### config.mk
export PLATFORM = asap7
export DESIGN_NAME = spi_adc_scanner
export DESIGN_NICKNAME = d
export VERILOG_FILES = /design/src/rtl/spi_adc_scanner.sv
export SDC_FILE = /design/constraint.sdc
export NUM_CORES = 1
export LEC_CHECK = 0
export ABC_AREA = 1
export BUFFER_PORTS_ARGS = -buffer_cell BUFx4_ASAP7_75t_R
export CAP_MARGIN = 20
export CORE_AREA = 1 1 11.1 16.3
export CORNER = BC
export DETAILED_ROUTE_END_ITERATION = 16
export DIE_AREA = 0 0 12.1 17.3
export PLACE_DENSITY = 0.76
export SYNTH_ARGS = -nofsm -noshare
export SYNTH_HDL_FRONTEND = slang
export SYNTH_SLANG_ARGS = --single-unit
### constraint.sdc
# times in ps, capacitances in fF
create_clock -name clk -period 207 [get_ports clk]
set_input_delay 31.05 -clock clk [delete_from_list [all_inputs] [get_ports clk]]
set_output_delay 31.05 -clock clk [all_outputs]
set_load 1 [all_outputs]
### src/rtl/spi_adc_scanner.sv
// rtl/spi_adc_scanner.sv - multi-channel SPI controller for MCP3208-class ADCs with per-channel result bank
//
// Scans channels 0..NUM_CH-1 (mode=0) or converts one clamped channel sel_ch (mode=1).
// Conversions can be single-ended or differential. The latest result for each channel is kept in a bank.
//
// Ports:
//   clk, reset       rising-edge clock, asynchronous active-low reset
//   enable           run frames back to back while high
//   mode, sel_ch     0 = scan, 1 = single channel sel_ch (clamped to NUM_CH-1)
//   diff             1 = differential conversion (SGL/DIFF command bit sent as 0)
//   MISO/MOSI/SCK/CS SPI pins: SPI mode 0, CS active-low
//   busy             high whenever the FSM is not idle
//   data_valid       one-cycle strobe; data/data_ch carry the new result
//   rd_ch, rd_data   combinational bank read port (0 for rd_ch >= NUM_CH)
//
// Optional build macro SPI_AVG_EN:
//   Each channel averages 2^AVG_LOG2 frames before it updates the bank and strobes.
`timescale 1ns/1ps
module spi_adc_scanner #(
    parameter int NUM_CH   = 4,
    parameter int DATA_W   = 12,
    parameter int CLK_DIV  = 4,
    parameter int CS_GAP   = 8,
    parameter int AVG_LOG2 = 2
) (
    input  logic              clk,
    input  logic              reset,
    input  logic              enable,
    input  logic              mode,
    input  logic [2:0]        sel_ch,
    input  logic              diff,
    input  logic              MISO,
    output logic              MOSI,
    output logic              SCK,
    output logic              CS,
    output logic              busy,
    output logic              data_valid,
    output logic [2:0]        data_ch,
    output logic [DATA_W-1:0] data,
    input  logic [2:0]        rd_ch,
    output logic [DATA_W-1:0] rd_data
);

    // Frame bits: 5 command bits, a sample bit, a null bit, then DATA_W data bits.
    localparam int NBITS   = DATA_W + 7;
    localparam int BIT_W   = $clog2(NBITS + 1);
    localparam int CNT_MAX = (CLK_DIV > CS_GAP) ? CLK_DIV : CS_GAP;
    localparam int CNT_W   = $clog2(CNT_MAX + 1);

    localparam logic [CNT_W-1:0] DIV_LAST  = CNT_W'(CLK_DIV - 1);
    localparam logic [CNT_W-1:0] GAP_LAST  = CNT_W'(CS_GAP - 1);
    localparam logic [BIT_W-1:0] BIT_LAST  = BIT_W'(NBITS - 1);
    localparam logic [BIT_W-1:0] BIT_DATA0 = BIT_W'(7);
    localparam logic [2:0]       CH_LAST   = 3'(NUM_CH - 1);

    if (NUM_CH < 1 || NUM_CH > 8 || DATA_W < 2 || CLK_DIV < 2 || CS_GAP < 1 || AVG_LOG2 < 1) begin : g_bad_params
        $error("spi_adc_scanner: parameter out of range");
    end

    typedef enum logic [2:0] {
        S_IDLE,
        S_SETUP,
        S_SHIFT,
        S_HOLD,
        S_GAP
    } state_t;

    state_t             state_q, state_d;
    logic [CNT_W-1:0]   div_q, div_d;
    logic [BIT_W-1:0]   bit_q, bit_d;
    logic               phase_q, phase_d;   // 1 = SCK high half of the current bit

    logic               latch;              // capture mode/diff/channel for a new frame
    logic               sample;             // shift MISO into the data word
    logic               frame_done;         // HOLD exit

    logic               mode_q, diff_q;
    logic [2:0]         ch_q, scan_q, next_ch;
    logic [DATA_W-1:0]  shift_q;
    logic [DATA_W-1:0]  bank_q [8];
    logic [DATA_W-1:0]  data_q;
    logic [2:0]         data_ch_q;
    logic               data_valid_q;

    logic               commit;             // this frame publishes a result
    logic [DATA_W-1:0]  result;
    logic [BIT_W-1:0]   mosi_idx;

    always_ff @(posedge clk or negedge reset) begin
        if (!reset) begin
            state_q <= S_IDLE;
            div_q   <= '0;
            bit_q   <= '0;
            phase_q <= 1'b0;
        end else begin
            state_q <= state_d;
            div_q   <= div_d;
            bit_q   <= bit_d;
            phase_q <= phase_d;
        end
    end

    // SETUP is the low half ahead of bit 0. In SHIFT, each bit is a high half and then a low half.
    // During that low half MOSI already shows the next bit.
    always_comb begin
        state_d    = state_q;
        div_d      = div_q;
        bit_d      = bit_q;
        phase_d    = phase_q;
        latch      = 1'b0;
        sample     = 1'b0;
        frame_done = 1'b0;
        unique case (state_q)
            S_IDLE: begin
                if (enable) begin
                    latch   = 1'b1;
                    state_d = S_SETUP;
                    div_d   = '0;
                end
            end
            S_SETUP: begin
                if (div_q == DIV_LAST) begin
                    state_d = S_SHIFT;
                    div_d   = '0;
                    bit_d   = '0;
                    phase_d = 1'b1;
                end else begin
                    div_d = div_q + CNT_W'(1);
                end
            end
            S_SHIFT: begin
                // Sample in the first clk cycle of the SCK high half.
                sample = phase_q && (div_q == '0) && (bit_q >= BIT_DATA0);
                if (div_q == DIV_LAST) begin
                    div_d = '0;
                    if (phase_q) begin
                        phase_d = 1'b0;
                    end else if (bit_q == BIT_LAST) begin
                        state_d = S_HOLD;
                    end else begin
                        bit_d   = bit_q + BIT_W'(1);
                        phase_d = 1'b1;
                    end
                end else begin
                    div_d = div_q + CNT_W'(1);
                end
            end
            S_HOLD: begin
                if (div_q == DIV_LAST) begin
                    frame_done = 1'b1;
                    state_d    = S_GAP;
                    div_d      = '0;
                end else begin
                    div_d = div_q + CNT_W'(1);
                end
            end
            S_GAP: begin
                if (div_q == GAP_LAST) begin
                    div_d = '0;
                    if (enable) begin
                        latch   = 1'b1;
                        state_d = S_SETUP;
                    end else begin
                        state_d = S_IDLE;
                    end
                end else begin
                    div_d = div_q + CNT_W'(1);
                end
            end
            default: state_d = S_IDLE;
        endcase
    end

    always_comb begin
        if (mode) begin
            next_ch = (int'(sel_ch) >= NUM_CH) ? CH_LAST : sel_ch;
        end else begin
            next_ch = scan_q;
        end
    end

`ifdef SPI_AVG_EN
    localparam int ACC_W = DATA_W + AVG_LOG2;

    logic [ACC_W-1:0]    acc_q [8];
    logic [AVG_LOG2-1:0] cnt_q [8];
    logic [ACC_W-1:0]    acc_sum;
    logic                avg_clear;

    always_comb begin
        acc_sum   = acc_q[ch_q] + ACC_W'(shift_q);
        commit    = (cnt_q[ch_q] == '1);
        result    = acc_sum[ACC_W-1:AVG_LOG2];
        avg_clear = latch && ((mode != mode_q) || (diff != diff_q));
    end

    always_ff @(posedge clk or negedge reset) begin
        if (!reset) begin
            for (int i = 0; i < 8; i++) begin
                acc_q[i] <= '0;
                cnt_q[i] <= '0;
            end
        end else if (avg_clear) begin
            for (int i = 0; i < 8; i++) begin
                acc_q[i] <= '0;
                cnt_q[i] <= '0;
            end
        end else if (frame_done) begin
            if (commit) begin
                acc_q[ch_q] <= '0;
                cnt_q[ch_q] <= '0;
            end else begin
                acc_q[ch_q] <= acc_sum;
                cnt_q[ch_q] <= cnt_q[ch_q] + AVG_LOG2'(1);
            end
        end
    end
`else
    always_comb begin
        commit = 1'b1;
        result = shift_q;
    end
`endif

    always_ff @(posedge clk or negedge reset) begin
        if (!reset) begin
            mode_q       <= 1'b0;
            diff_q       <= 1'b0;
            ch_q         <= '0;
            scan_q       <= '0;
            shift_q      <= '0;
            data_q       <= '0;
            data_ch_q    <= '0;
            data_valid_q <= 1'b0;
            for (int i = 0; i < 8; i++) begin
                bank_q[i] <= '0;
            end
        end else begin
            data_valid_q <= 1'b0;
            if (latch) begin
                mode_q  <= mode;
                diff_q  <= diff;
                ch_q    <= next_ch;
                shift_q <= '0;
            end
            if (sample) begin
                shift_q <= {shift_q[DATA_W-2:0], MISO};
            end
            if (frame_done) begin
                if (!mode_q) begin
                    scan_q <= (ch_q >= CH_LAST) ? 3'd0 : ch_q + 3'd1;
                end
                if (commit) begin
                    bank_q[ch_q] <= result;
                    data_q       <= result;
                    data_ch_q    <= ch_q;
                    data_valid_q <= 1'b1;
                end
            end
        end
    end

    // Command bits b0..b4 = start, SGL/DIFF, D2, D1, D0. All later bits are 0.
    always_comb begin
        MOSI     = 1'b0;
        mosi_idx = phase_q ? bit_q : bit_q + BIT_W'(1);
        if (state_q == S_SETUP) begin
            MOSI = 1'b1;
        end else if (state_q == S_SHIFT) begin
            case (mosi_idx)
                BIT_W'(0): MOSI = 1'b1;
                BIT_W'(1): MOSI = ~diff_q;
                BIT_W'(2): MOSI = ch_q[2];
                BIT_W'(3): MOSI = ch_q[1];
                BIT_W'(4): MOSI = ch_q[0];
                default:   MOSI = 1'b0;
            endcase
        end
    end

    always_comb begin
        rd_data = '0;
        if (int'(rd_ch) < NUM_CH) begin
            rd_data = bank_q[rd_ch];
        end
    end

    assign CS         = !((state_q == S_SETUP) || (state_q == S_SHIFT) || (state_q == S_HOLD));
    assign SCK        = (state_q == S_SHIFT) && phase_q;
    assign busy       = (state_q != S_IDLE);
    assign data_valid = data_valid_q;
    assign data_ch    = data_ch_q;
    assign data       = data_q;

endmodule

==> results of run 1 <==
==> where the power goes <==
part	total, mW	switching [mW]	leakage [nW]	internal (mW)
combinational	1.74	0.854	41.3	0.881
sequential	1.05	0.209	10.0	0.841
clock	0.377	0.247	1.12	0.130
total	3.16	1.31	52.5	1.85
==> worst register-to-register path, delay by kind of cell, from the launching register on <==
| family | cells | stage delay (ps) |
|---|---|---|
| buf+inv | 5 | 89 |
| simple gates | 5 | 57 |
| flops | 1 | 53 |
| compound gates | 1 | 17 |
==> worst min path at each step <==
stage	slack (ps)	cells past startpoint	to
6_report	11	3	diff_q
5_1_grt	9	3	diff_q
4_1_cts	1	3	result[0]
3_5_place_dp	43	1	bank_q[71]
3_3_place_gp	43	1	bank_q[71]
2_1_floorplan	14	0	bank_q[48]
==> per-layer routing <==
layer | vias to the layer above | part of all wire, % | GRT usage [%]
M5 | 0 | 2.1 | 2.12
M7 | - | 0 | 0
M4 | 36 | 7.8 | 1.91
M3 | 293 | 58 | 20.6
M6 | 0 | 0 | 0
M1 | 2046 | - | -
M2 | 3008 | 32 | 17.4
==> sequential cells by signal, indices dropped and copies added, names as in the netlist, 2 cells and up <==
name     count
bank_q      48
scan_q       2
ch_q         3
bit_q        5
result      12
data        12
data_ch      3
div_q        4
state_q      3
==> what timing repair did <==
action	CTS	global route
cloned	0	12
hold buffers	2	2
endpoints found under the hold margin	30	2
setup buffers	10	20
resized for setup	6	92
endpoints found under the setup margin	4	66
pin swaps	1	23
==> kinds of logic after synthesis <==
logic type      after synthesis  synth area share [%]
compound gates              199                  25.8
buf+inv                      87                  6.72
flops                        96                  47.1
simple gates                157                  19.8
other cells                   1                0.0566
xor+xnor                      2                 0.415
==> cell usage in the layout, fill, tap and decap left out, types with 23 or more instances in the layout <==
cell	count
NAND2x1	42
NAND2x2	35
NOR2x1	23
INVx1	51
BUFx3	40
AO21x1	100
BUFx4	48
AOI21x1	23
OAI21x1	46
TIEHIx1	96
OA21x2	27
DFFASRHQNx1	96
==> cell type report <==
type	instances	share of cell area, %
clock buffers	10	1.00
clock inverters	5	0.502
inverters	59	2.79
multi-input cells	360	39.1
flip-flops and latches	96	36.8
well taps	112	3.31
tie cells	96	4.25
repair buffers	110	12.2
==> run metrics, run 1 <==
Crit. path cell count 7; port buffer count 43; RePlAce Congestion 0.575; Reg2Reg Depth 11; R2R setup slack -22 ps; Post-Layout Cell Count 848; CP top delay family flip-flops; most common cell in the netlist AO21x1; Yosys reg bits 96; first-pass GRT wire length 2390 um; die width 12.1 um; worst hold path startpoint diff; Routed WL 1590 um; post-layout util 65.1%; Achievable Freq 4230 MHz; worst hold slack 11.5 ps; fillers 737; Synth async-reset ratio 100%; final slew viol count 0; CP required 176 ps; Starting Density 50.8%; Setup Total Neg Slack -703 ps; placed cell area 88.8 um^2; synthesized area per cell 0.142 um^2; Max Buffers Root-to-Sink 2; M3 WL post-DR 925 um; CTS Root Cell BUFx4; num ports 44; Setup Viol. Count Final 63; largest net degree at the start of global routing 47; sequential area share after synthesis 47.1%; TritonCTS Buffers 9; vias in the first global route 4,875; leakage 52.5 nW; dpl ws 3.81 ps; ratio of cells with drive above 1 in the final layout 32.7%; critical path peak fanout 5; Synth area leaders DFFASRHQNx1, AO21x1, NAND2x1; Total Routing Usage GR 8.72%; CTS tree done; WP data arrival 206 ps; CP Capture Point MOSI; Sequential Area 36.4 um^2; Via Count 5,383; failing checks negative setup slack; YS warnings 1; H-Tree Level Count 3; Final Hold Fails 0; Syn Inst Count 542; DRT antenna net count 0; hpwl dp 1110 um; crit path time final 237 ps; Max-Cap Viols 0; detailed-routing wirelength on M2 506 um; Worst R2R End bank_q[95]; core box area 152 um^2; Nets 744; slowest cell on the critical path DFFASRHQNx1; final worst setup slack -29.7 ps; R2R Path Start state_q[2]; critical path buffer and inverter count 2; Sink Count 96; clk slew on worst S/H paths 21 ps; M4 Routed Length 124 um; row cnt 56; RSZ-0062 raised after global routing true; Worst Setup Path Type reg2out; crit-path cells BUFx3 > AND2x4 > OAI21x1 > NOR2x1 > OAI21x1 > OAI21x1 > BUFx4f; Layout area overhead 28.0%; Total Power 3.16 mW; Yosys top cell by area DFFASRHQNx1; Die Height 17.3 um; DRT Pass-1 Iters 4; actual slew at the worst max-slew pin 102 ps; clk_skew 3.59 ps; relative slew slack 68.2%; CP Launch Point bit_q[1]; power density cells 32,000 nW/um^2; Top FF cell, synth DFFASRHQNx1; Mapped Area 77.2 um^2; drt wl/cell 1.88 um; antenna cells 0; worst hold path type in2reg; fin crit share 114%; CP endpoint kind primary output; Worst setup SP type flop; grt ovf 0; die footprint 209 um^2; footprint of the multi-input gates 38.6 um^2; initial detailed-routing violation count 142; most instantiated cells after synthesis AO21x1, DFFASRHQNx1, NAND2x1; Via density 6.35; worst skew pair latency 49 ps; CP dominant cell by count OAI21x1; worst IR drop on VDD 0.0106 V; Yosys top cell area share 47.1%; DRC errors left 0; Unique masters post-synth 27; run status finished, violations left; final instance area 98.8 um^2; Post-Place Cells 787; max incr delay on CP 52 ps
No activity file was read; power rests on OpenSTA's default activity.
==> inputs of run 2 (changes only) <==
--- a/config.mk
+++ b/config.mk
@@ -5,13 +5,13 @@
 export SDC_FILE = /design/constraint.sdc
 export NUM_CORES = 1
 export LEC_CHECK = 0
-export ABC_AREA = 1
+export ABC_AREA = 0
 export BUFFER_PORTS_ARGS = -buffer_cell BUFx4_ASAP7_75t_R
 export CAP_MARGIN = 20
-export CORE_AREA = 1 1 11.1 16.3
+export CORE_AREA = 1 1 11 16.1
 export CORNER = BC
 export DETAILED_ROUTE_END_ITERATION = 16
-export DIE_AREA = 0 0 12.1 17.3
+export DIE_AREA = 0 0 12 17.1
 export PLACE_DENSITY = 0.76
 export SYNTH_ARGS = -nofsm -noshare
 export SYNTH_HDL_FRONTEND = slang
==> run metrics, run 2 <==
Reg2Reg Depth 7 (was 11); fillers 759 (was 737); R2R Path Start state_q[0] (was state_q[2]); Unique masters post-synth 30 (was 27); Yosys top cell by area DFFASRHQNx1 (unchanged); YS warnings 1 (unchanged); hpwl dp 1040 um (was 1110 um); M3 WL post-DR 903 um (was 925 um); CP required 176 ps (about the same); CP Capture Point MOSI (unchanged); Final Hold Fails 0 (unchanged); clk slew on worst S/H paths 21 ps (about the same); CTS tree done (unchanged); M4 Routed Length 102 um (was 124 um); vias in the first global route 4,740 (was 4,875); Synth area leaders DFFASRHQNx1, NAND2x1, OA21x2 (was DFFASRHQNx1, AO21x1, NAND2x1); slowest cell on the critical path DFFASRHQNx1 (unchanged); Worst Setup Path Type reg2out (unchanged); max reg flops 48 (unchanged); DRT antenna net count 0 (unchanged); H-Tree Level Count 3 (unchanged); Worst setup SP type flop (unchanged); critical path peak fanout 5 (unchanged); Nets 705 (was 744); final worst setup slack -28.3 ps (was -29.7 ps); most common cell in the netlist DFFASRHQNx1 (was AO21x1); most instantiated cells after synthesis DFFASRHQNx1, NAND2x1, INVx1 (was AO21x1, DFFASRHQNx1, NAND2x1); crit-path cells BUFx3 > BUFx6f > AND3x1 > AO21x1 > AO221x1 > OAI21x1 > BUFx4f (was BUFx3 > AND2x4 > OAI21x1 > NOR2x1 > OAI21x1 > OAI21x1 > BUFx4f); row cnt 55 (was 56); Setup Viol. Count Final 48 (was 63); clk_skew 3.64 ps (was 3.59 ps); Total Routing Usage GR 8.46% (was 8.72%); Worst R2R End bank_q[64] (was bank_q[95]); Total Power 2.91 mW (was 3.16 mW); Max-Cap Viols 0 (unchanged); RSZ-0062 raised after global routing true (unchanged); antenna cells 0 (unchanged); Yosys top cell area share 48.1% (was 47.1%); WP data arrival 204 ps (was 206 ps); Yosys reg bits 96 (unchanged); RePlAce Congestion 0.538 (was 0.575); relative slew slack 67.3% (was 68.2%); Via density 6.50 (was 6.35); Post-Layout Cell Count 808 (was 848); worst IR drop on VDD 0.00792 V (was 0.0106 V); first-pass GRT wire length 2320 um (was 2390 um); crit path time final 235 ps (was 237 ps); Top Metal Used M5 (unchanged); CP endpoint kind primary output (unchanged); most frequent cells in the layout DFFASRHQNx1, TIEHIx1, NAND2x1 (was AO21x1, DFFASRHQNx1, TIEHIx1); power density cells 31,500 nW/um^2 (was 32,000 nW/um^2); Via Count 5,254 (was 5,383); largest net degree at the start of global routing 60 (was 47); failing checks negative setup slack (unchanged); ratio of cells with drive above 1 in the final layout 37.7% (was 32.7%); detailed-routing wirelength on M2 508 um (was 506 um); Sink Count 96 (unchanged); Top FF cell, synth DFFASRHQNx1 (unchanged); Routed WL 1540 um (was 1590 um); final slew viol count 0 (unchanged); Achievable Freq 4250 MHz (was 4230 MHz); CP Launch Point bit_q[1] (unchanged); max incr delay on CP 47 ps (was 52 ps); Syn Inst Count 526 (was 542); Mapped Area 75.6 um^2 (was 77.2 um^2); initial detailed-routing violation count 121 (was 142); CTS Root Cell BUFx4 (unchanged); num ports 44 (unchanged); grt ovf 0 (unchanged); drt wl/cell 1.91 um (was 1.88 um); most flop-heavy register bank_q (unchanged); leakage 49.6 nW (was 52.5 nW); DRC errors left 0 (unchanged); sequential area share after synthesis 48.1% (was 47.1%); die width 12 um (was 12.1 um); worst skew pair latency 49 ps (about the same); Max Buffers Root-to-Sink 2 (unchanged); Die Height 17.1 um (was 17.3 um); synthesized area per cell 0.144 um^2 (was 0.142 um^2); Post-Place Cells 757 (was 787); Synth async-reset ratio 100% (unchanged); actual slew at the worst max-slew pin 105 ps (was 102 ps); Starting Density 51.2% (was 50.8%); fin crit share 114% (about the same); run status finished, violations left (unchanged); port buffer count 43 (unchanged); DRT Pass-1 Iters 4 (unchanged); Layout area overhead 22.2% (was 28.0%); core box area 148 um^2 (was 152 um^2); die footprint 205 um^2 (was 209 um^2); worst hold path type in2reg (unchanged); R2R setup slack -14 ps (was -22 ps); TritonCTS Buffers 9 (unchanged)
==> run 2: per-layer routing <==
metal	up-vias	GRT usage, %
M7	-	0
M6	0	0
M5	0	1.76
M4	31	1.95
M3	272	19.8
M2	2984	17.3
M1	1967	-
==> run 2: worst min-delay path by stage <==
stage | start | end | slack (ps) | cells after the start
2_1_floorplan | reset | bank_q[48] | 14 | 0
3_3_place_gp | reset | bank_q[49] | 30 | 1
3_5_place_dp | reset | bank_q[50] | 29 | 1
4_1_cts | reset | bank_q[50] | 0.5 | 3
5_1_grt | MISO | result[0] | 7 | 4
6_report | MISO | result[0] | 8 | 4
==> run 2: where the power goes <==
part | internal [mW] | total, mW | leakage [nW] | switching (mW)
clock network | 0.176 | 0.414 | 1.34 | 0.238
registers | 0.934 | 1.07 | 10.3 | 0.132
logic | 0.790 | 1.43 | 38.0 | 0.644
==> run 2: logic make-up (layout without fill, tap and decap cells) <==
logic type	Yosys count	count (layout)	synth area share [%]
XOR/XNOR	4	4	0.848
other	1	96	0.0578
flip-flops	96	96	48.1
AO/OA/AOI/OAI	153	153	22.7
buffers and inverters	113	190	9.31
AND/OR/NAND/NOR	159	159	18.9
==> run 2: cell type report <==
class | instances | area (um^2) | area share (%)
clock buffer | 12 | 1.40 | 1.51
clock inverter | 4 | 0.321 | 0.347
inverter | 64 | 2.86 | 3.09
multi-input combinational | 316 | 32.4 | 35.1
sequential | 96 | 36.4 | 39.4
tap | 110 | 3.21 | 3.47
tie | 96 | 4.20 | 4.54
timing repair buffer | 110 | 11.6 | 12.5
==> run 2: metrics by stage <==
stage | setup slack (ps) | util [%] | hold WS, ps | TNS (ps) | area [um^2]
after floorplan | -14.6 | - | 14.1 | -273 | 79.9
after global placement | 8.74 | 58.5 | 30.2 | 0 | 86.3
after detailed placement | 5.64 | 58.5 | 29.5 | 0 | 86.3
after CTS | -29.3 | 60.9 | 0.539 | -36.1 | 89.8
after global routing | -36.3 | 62.6 | 7.23 | -579 | 92.4
final | -28.3 | 62.6 | 7.96 | -370 | 92.4
==> run 2: worst max-delay path: cells and delay by family, from the launching register on <==
kind	cells	cell delay [ps]
buffers and inverters	3	47
AO/OA/AOI/OAI	3	50
flip-flops	1	47
AND/OR/NAND/NOR	1	12
==> run 2: timing repair <==
action | in CTS | in global routing
setup buffers | 10 | 12
endpoints found under the setup margin | 4 | 60
hold buffers | 5 | 1
pin swaps | 3 | 12
gates cloned | 0 | 8
resized for setup | 13 | 38
endpoints found under the hold margin | 5 | 2
==> inputs of run 3 (changes only) <==
--- a/config.mk
+++ b/config.mk
@@ -16,3 +16,4 @@
 export SYNTH_ARGS = -nofsm -noshare
 export SYNTH_HDL_FRONTEND = slang
 export SYNTH_SLANG_ARGS = --single-unit
+export TNS_END_PERCENT = 20
==> run metrics, run 3 (same netlist as run 2, synthesis figures left out) <==
RePlAce Congestion 0.549 (was 0.538); port buffer count 43 (unchanged); Nets 687 (was 705); crit path time final 239 ps (was 235 ps); die footprint 205 um^2 (unchanged); Comb pwr share 47.0% (was 49.2%); Final Hold Fails 0 (unchanged); P_sw 982 uW (was 1.01 mW); switch share 34.5% (was 34.8%); post-layout util 61.3% (was 62.6%); fin crit share 115% (was 114%); Max-Cap Viols 0 (unchanged); relative slew slack 52.9% (was 67.3%); Total Routing Usage GR 8.40% (was 8.46%); Post-Layout Cell Count 790 (was 808); RSZ-0062 raised after global routing true (unchanged); Post-Place Cells 760 (was 757); grt ovf 0 (unchanged); final slew viol count 0 (unchanged); ratio of cells with drive above 1 in the final layout 35.9% (was 37.7%); row cnt 55 (unchanged); largest net degree at the start of global routing 56 (was 60); clk slew on worst S/H paths 23 ps (was 21 ps); leakage 47.4 nW (was 49.6 nW); Starting Density 51.2% (unchanged); sequential share of power 37.6% (was 36.6%); Achievable Freq 4190 MHz (was 4250 MHz); antenna cells 0 (unchanged); Worst R2R End bank_q[84] (was bank_q[64]); R2R Path Start state_q[0] (unchanged); actual slew at the worst max-slew pin 151 ps (was 105 ps); CP required 176 ps (about the same); final worst setup slack -31.7 ps (was -28.3 ps); GR Util M3 19.6% (was 19.8%); Reg2Reg Depth 6 (was 7); failing checks negative setup slack (unchanged); most frequent cells in the layout DFFASRHQNx1, TIEHIx1, NAND2x1 (unchanged); Via density 6.44 (was 6.50); R2R setup slack 0.4 ps (was -14 ps); run status finished, violations left (unchanged); TritonCTS Buffers 9 (unchanged); Int Pwr 1.86 mW (was 1.90 mW); CP endpoint kind primary output (unchanged); power density cells 31,500 nW/um^2 (about the same); GRT Max-Usage Layer M3 (unchanged); Setup Viol. Count Final 2 (was 48); worst IR drop on VDD 0.00855 V (was 0.00792 V); Sink Count 96 (unchanged); fillers 789 (was 759); dpl ws 7.19 ps (was 5.64 ps); most flop-heavy register bank_q (unchanged); H-Tree Level Count 3 (unchanged); Max Buffers Root-to-Sink 2 (unchanged); core box area 148 um^2 (unchanged); worst hold path type in2async (was in2reg); max reg flops 48 (unchanged); CTS Root Cell BUFx4 (unchanged); Worst Setup Path Type reg2out (unchanged); Clock Power Share 15.4% (was 14.2%); Routed WL 1430 um (was 1540 um); Worst setup SP type flop (unchanged); clk_skew 4.98 ps (was 3.64 ps); DRT Pass-1 Iters 3 (was 4); die width 12 um (unchanged); first-pass GRT wire length 2280 um (was 2320 um); M4 Use GR 2.10% (was 1.95%); WP data arrival 208 ps (was 204 ps); critical path peak fanout 5 (unchanged); DRT antenna net count 0 (unchanged); Layout area overhead 19.7% (was 22.2%); hpwl dp 1040 um (about the same); worst skew pair latency 51 ps (was 49 ps); initial detailed-routing violation count 162 (was 121); num ports 44 (unchanged); drt wl/cell 1.81 um (was 1.91 um); Total Power 2.85 mW (was 2.91 mW); CTS tree done (unchanged); Die Height 17.1 um (unchanged); vias in the first global route 4,795 (was 4,740); Global Route M2 Usage 16.8% (was 17.3%); DRC errors left 0 (unchanged); Via Count 5,087 (was 5,254)
[run 3: changes by cell type in the layout (fill, tap and decap cells not counted), sizes merged]
cell / delta
BUF: -18
[run 3: metal layers]
layer  vias up  wire length, um
M2        2872              483
M3         253              820
M7           -                0
M4          31               96
M1        1931                -
M5           0               26
M6           0                0
[run 3: power groups by stage]
| stage | Sequential [mW] | Combinational [mW] | Clock [mW] |
|---|---|---|---|
| 2_1_floorplan | 1.07 | 0.984 | 0 |
| 3_3_place_gp | 1.09 | 1.25 | 0 |
| 3_5_place_dp | 1.09 | 1.26 | 0 |
| 4_1_cts | 1.08 | 1.30 | 0.439 |
| 5_1_grt | 1.08 | 1.39 | 0.458 |
| 6_report | 1.07 | 1.34 | 0.438 |
[run 3: stage by stage]
stage                     instance area [um^2]  hold slack, ps  setup TNS (ps)
after floorplan                           79.8            14.1            -424
after global placement                    86.7            38.2               0
after detailed placement                  86.7            39.0               0
after CTS                                 89.6            1.69           -41.8
after global routing                      90.5            5.47           -67.9
final                                     90.5            7.14           -40.0
[run 3: final cells by class]
class	instances	area (um^2)	area share, %
clock buffer	12	1.56	1.72
clock inverter	4	0.292	0.322
inverter	64	2.86	3.16
multi-input combinational	316	32.4	35.8
sequential	96	36.4	40.2
tap	110	3.21	3.54
tie	96	4.20	4.64
timing repair buffer	92	9.58	10.6
[run 3: how the worst max path moves through the flow]
stage	depth (start not counted)	start	slack, ps	endpoint
after detailed placement	6	div_q[0]	7	bank_q[88]
final	7	bit_q[1]	-32	MOSI
after global placement	6	div_q[0]	10	bank_q[88]
after floorplan	8	div_q[0]	-15	bank_q[85]
after global routing	7	bit_q[1]	-37	MOSI
after CTS	7	bit_q[1]	-31	MOSI
[run 3: worst max-delay path, cell delays in order (launching register included)]
cell	delay, ps
DFFASRHQNx1	47
BUFx3	19
BUFx6f	14
AND3x1	12
AO21x1	16
AO221x1	23
OAI21x1	11
BUFx4f	14
[run 3: timing repair]
action	4_1_cts	5_1_grt
pin swaps	5	5
endpoints found under the hold margin	3	1
endpoints found under the setup margin	4	24
setup buffers	4	5
hold buffers	3	1
cloned	0	1
resized for setup	12	12
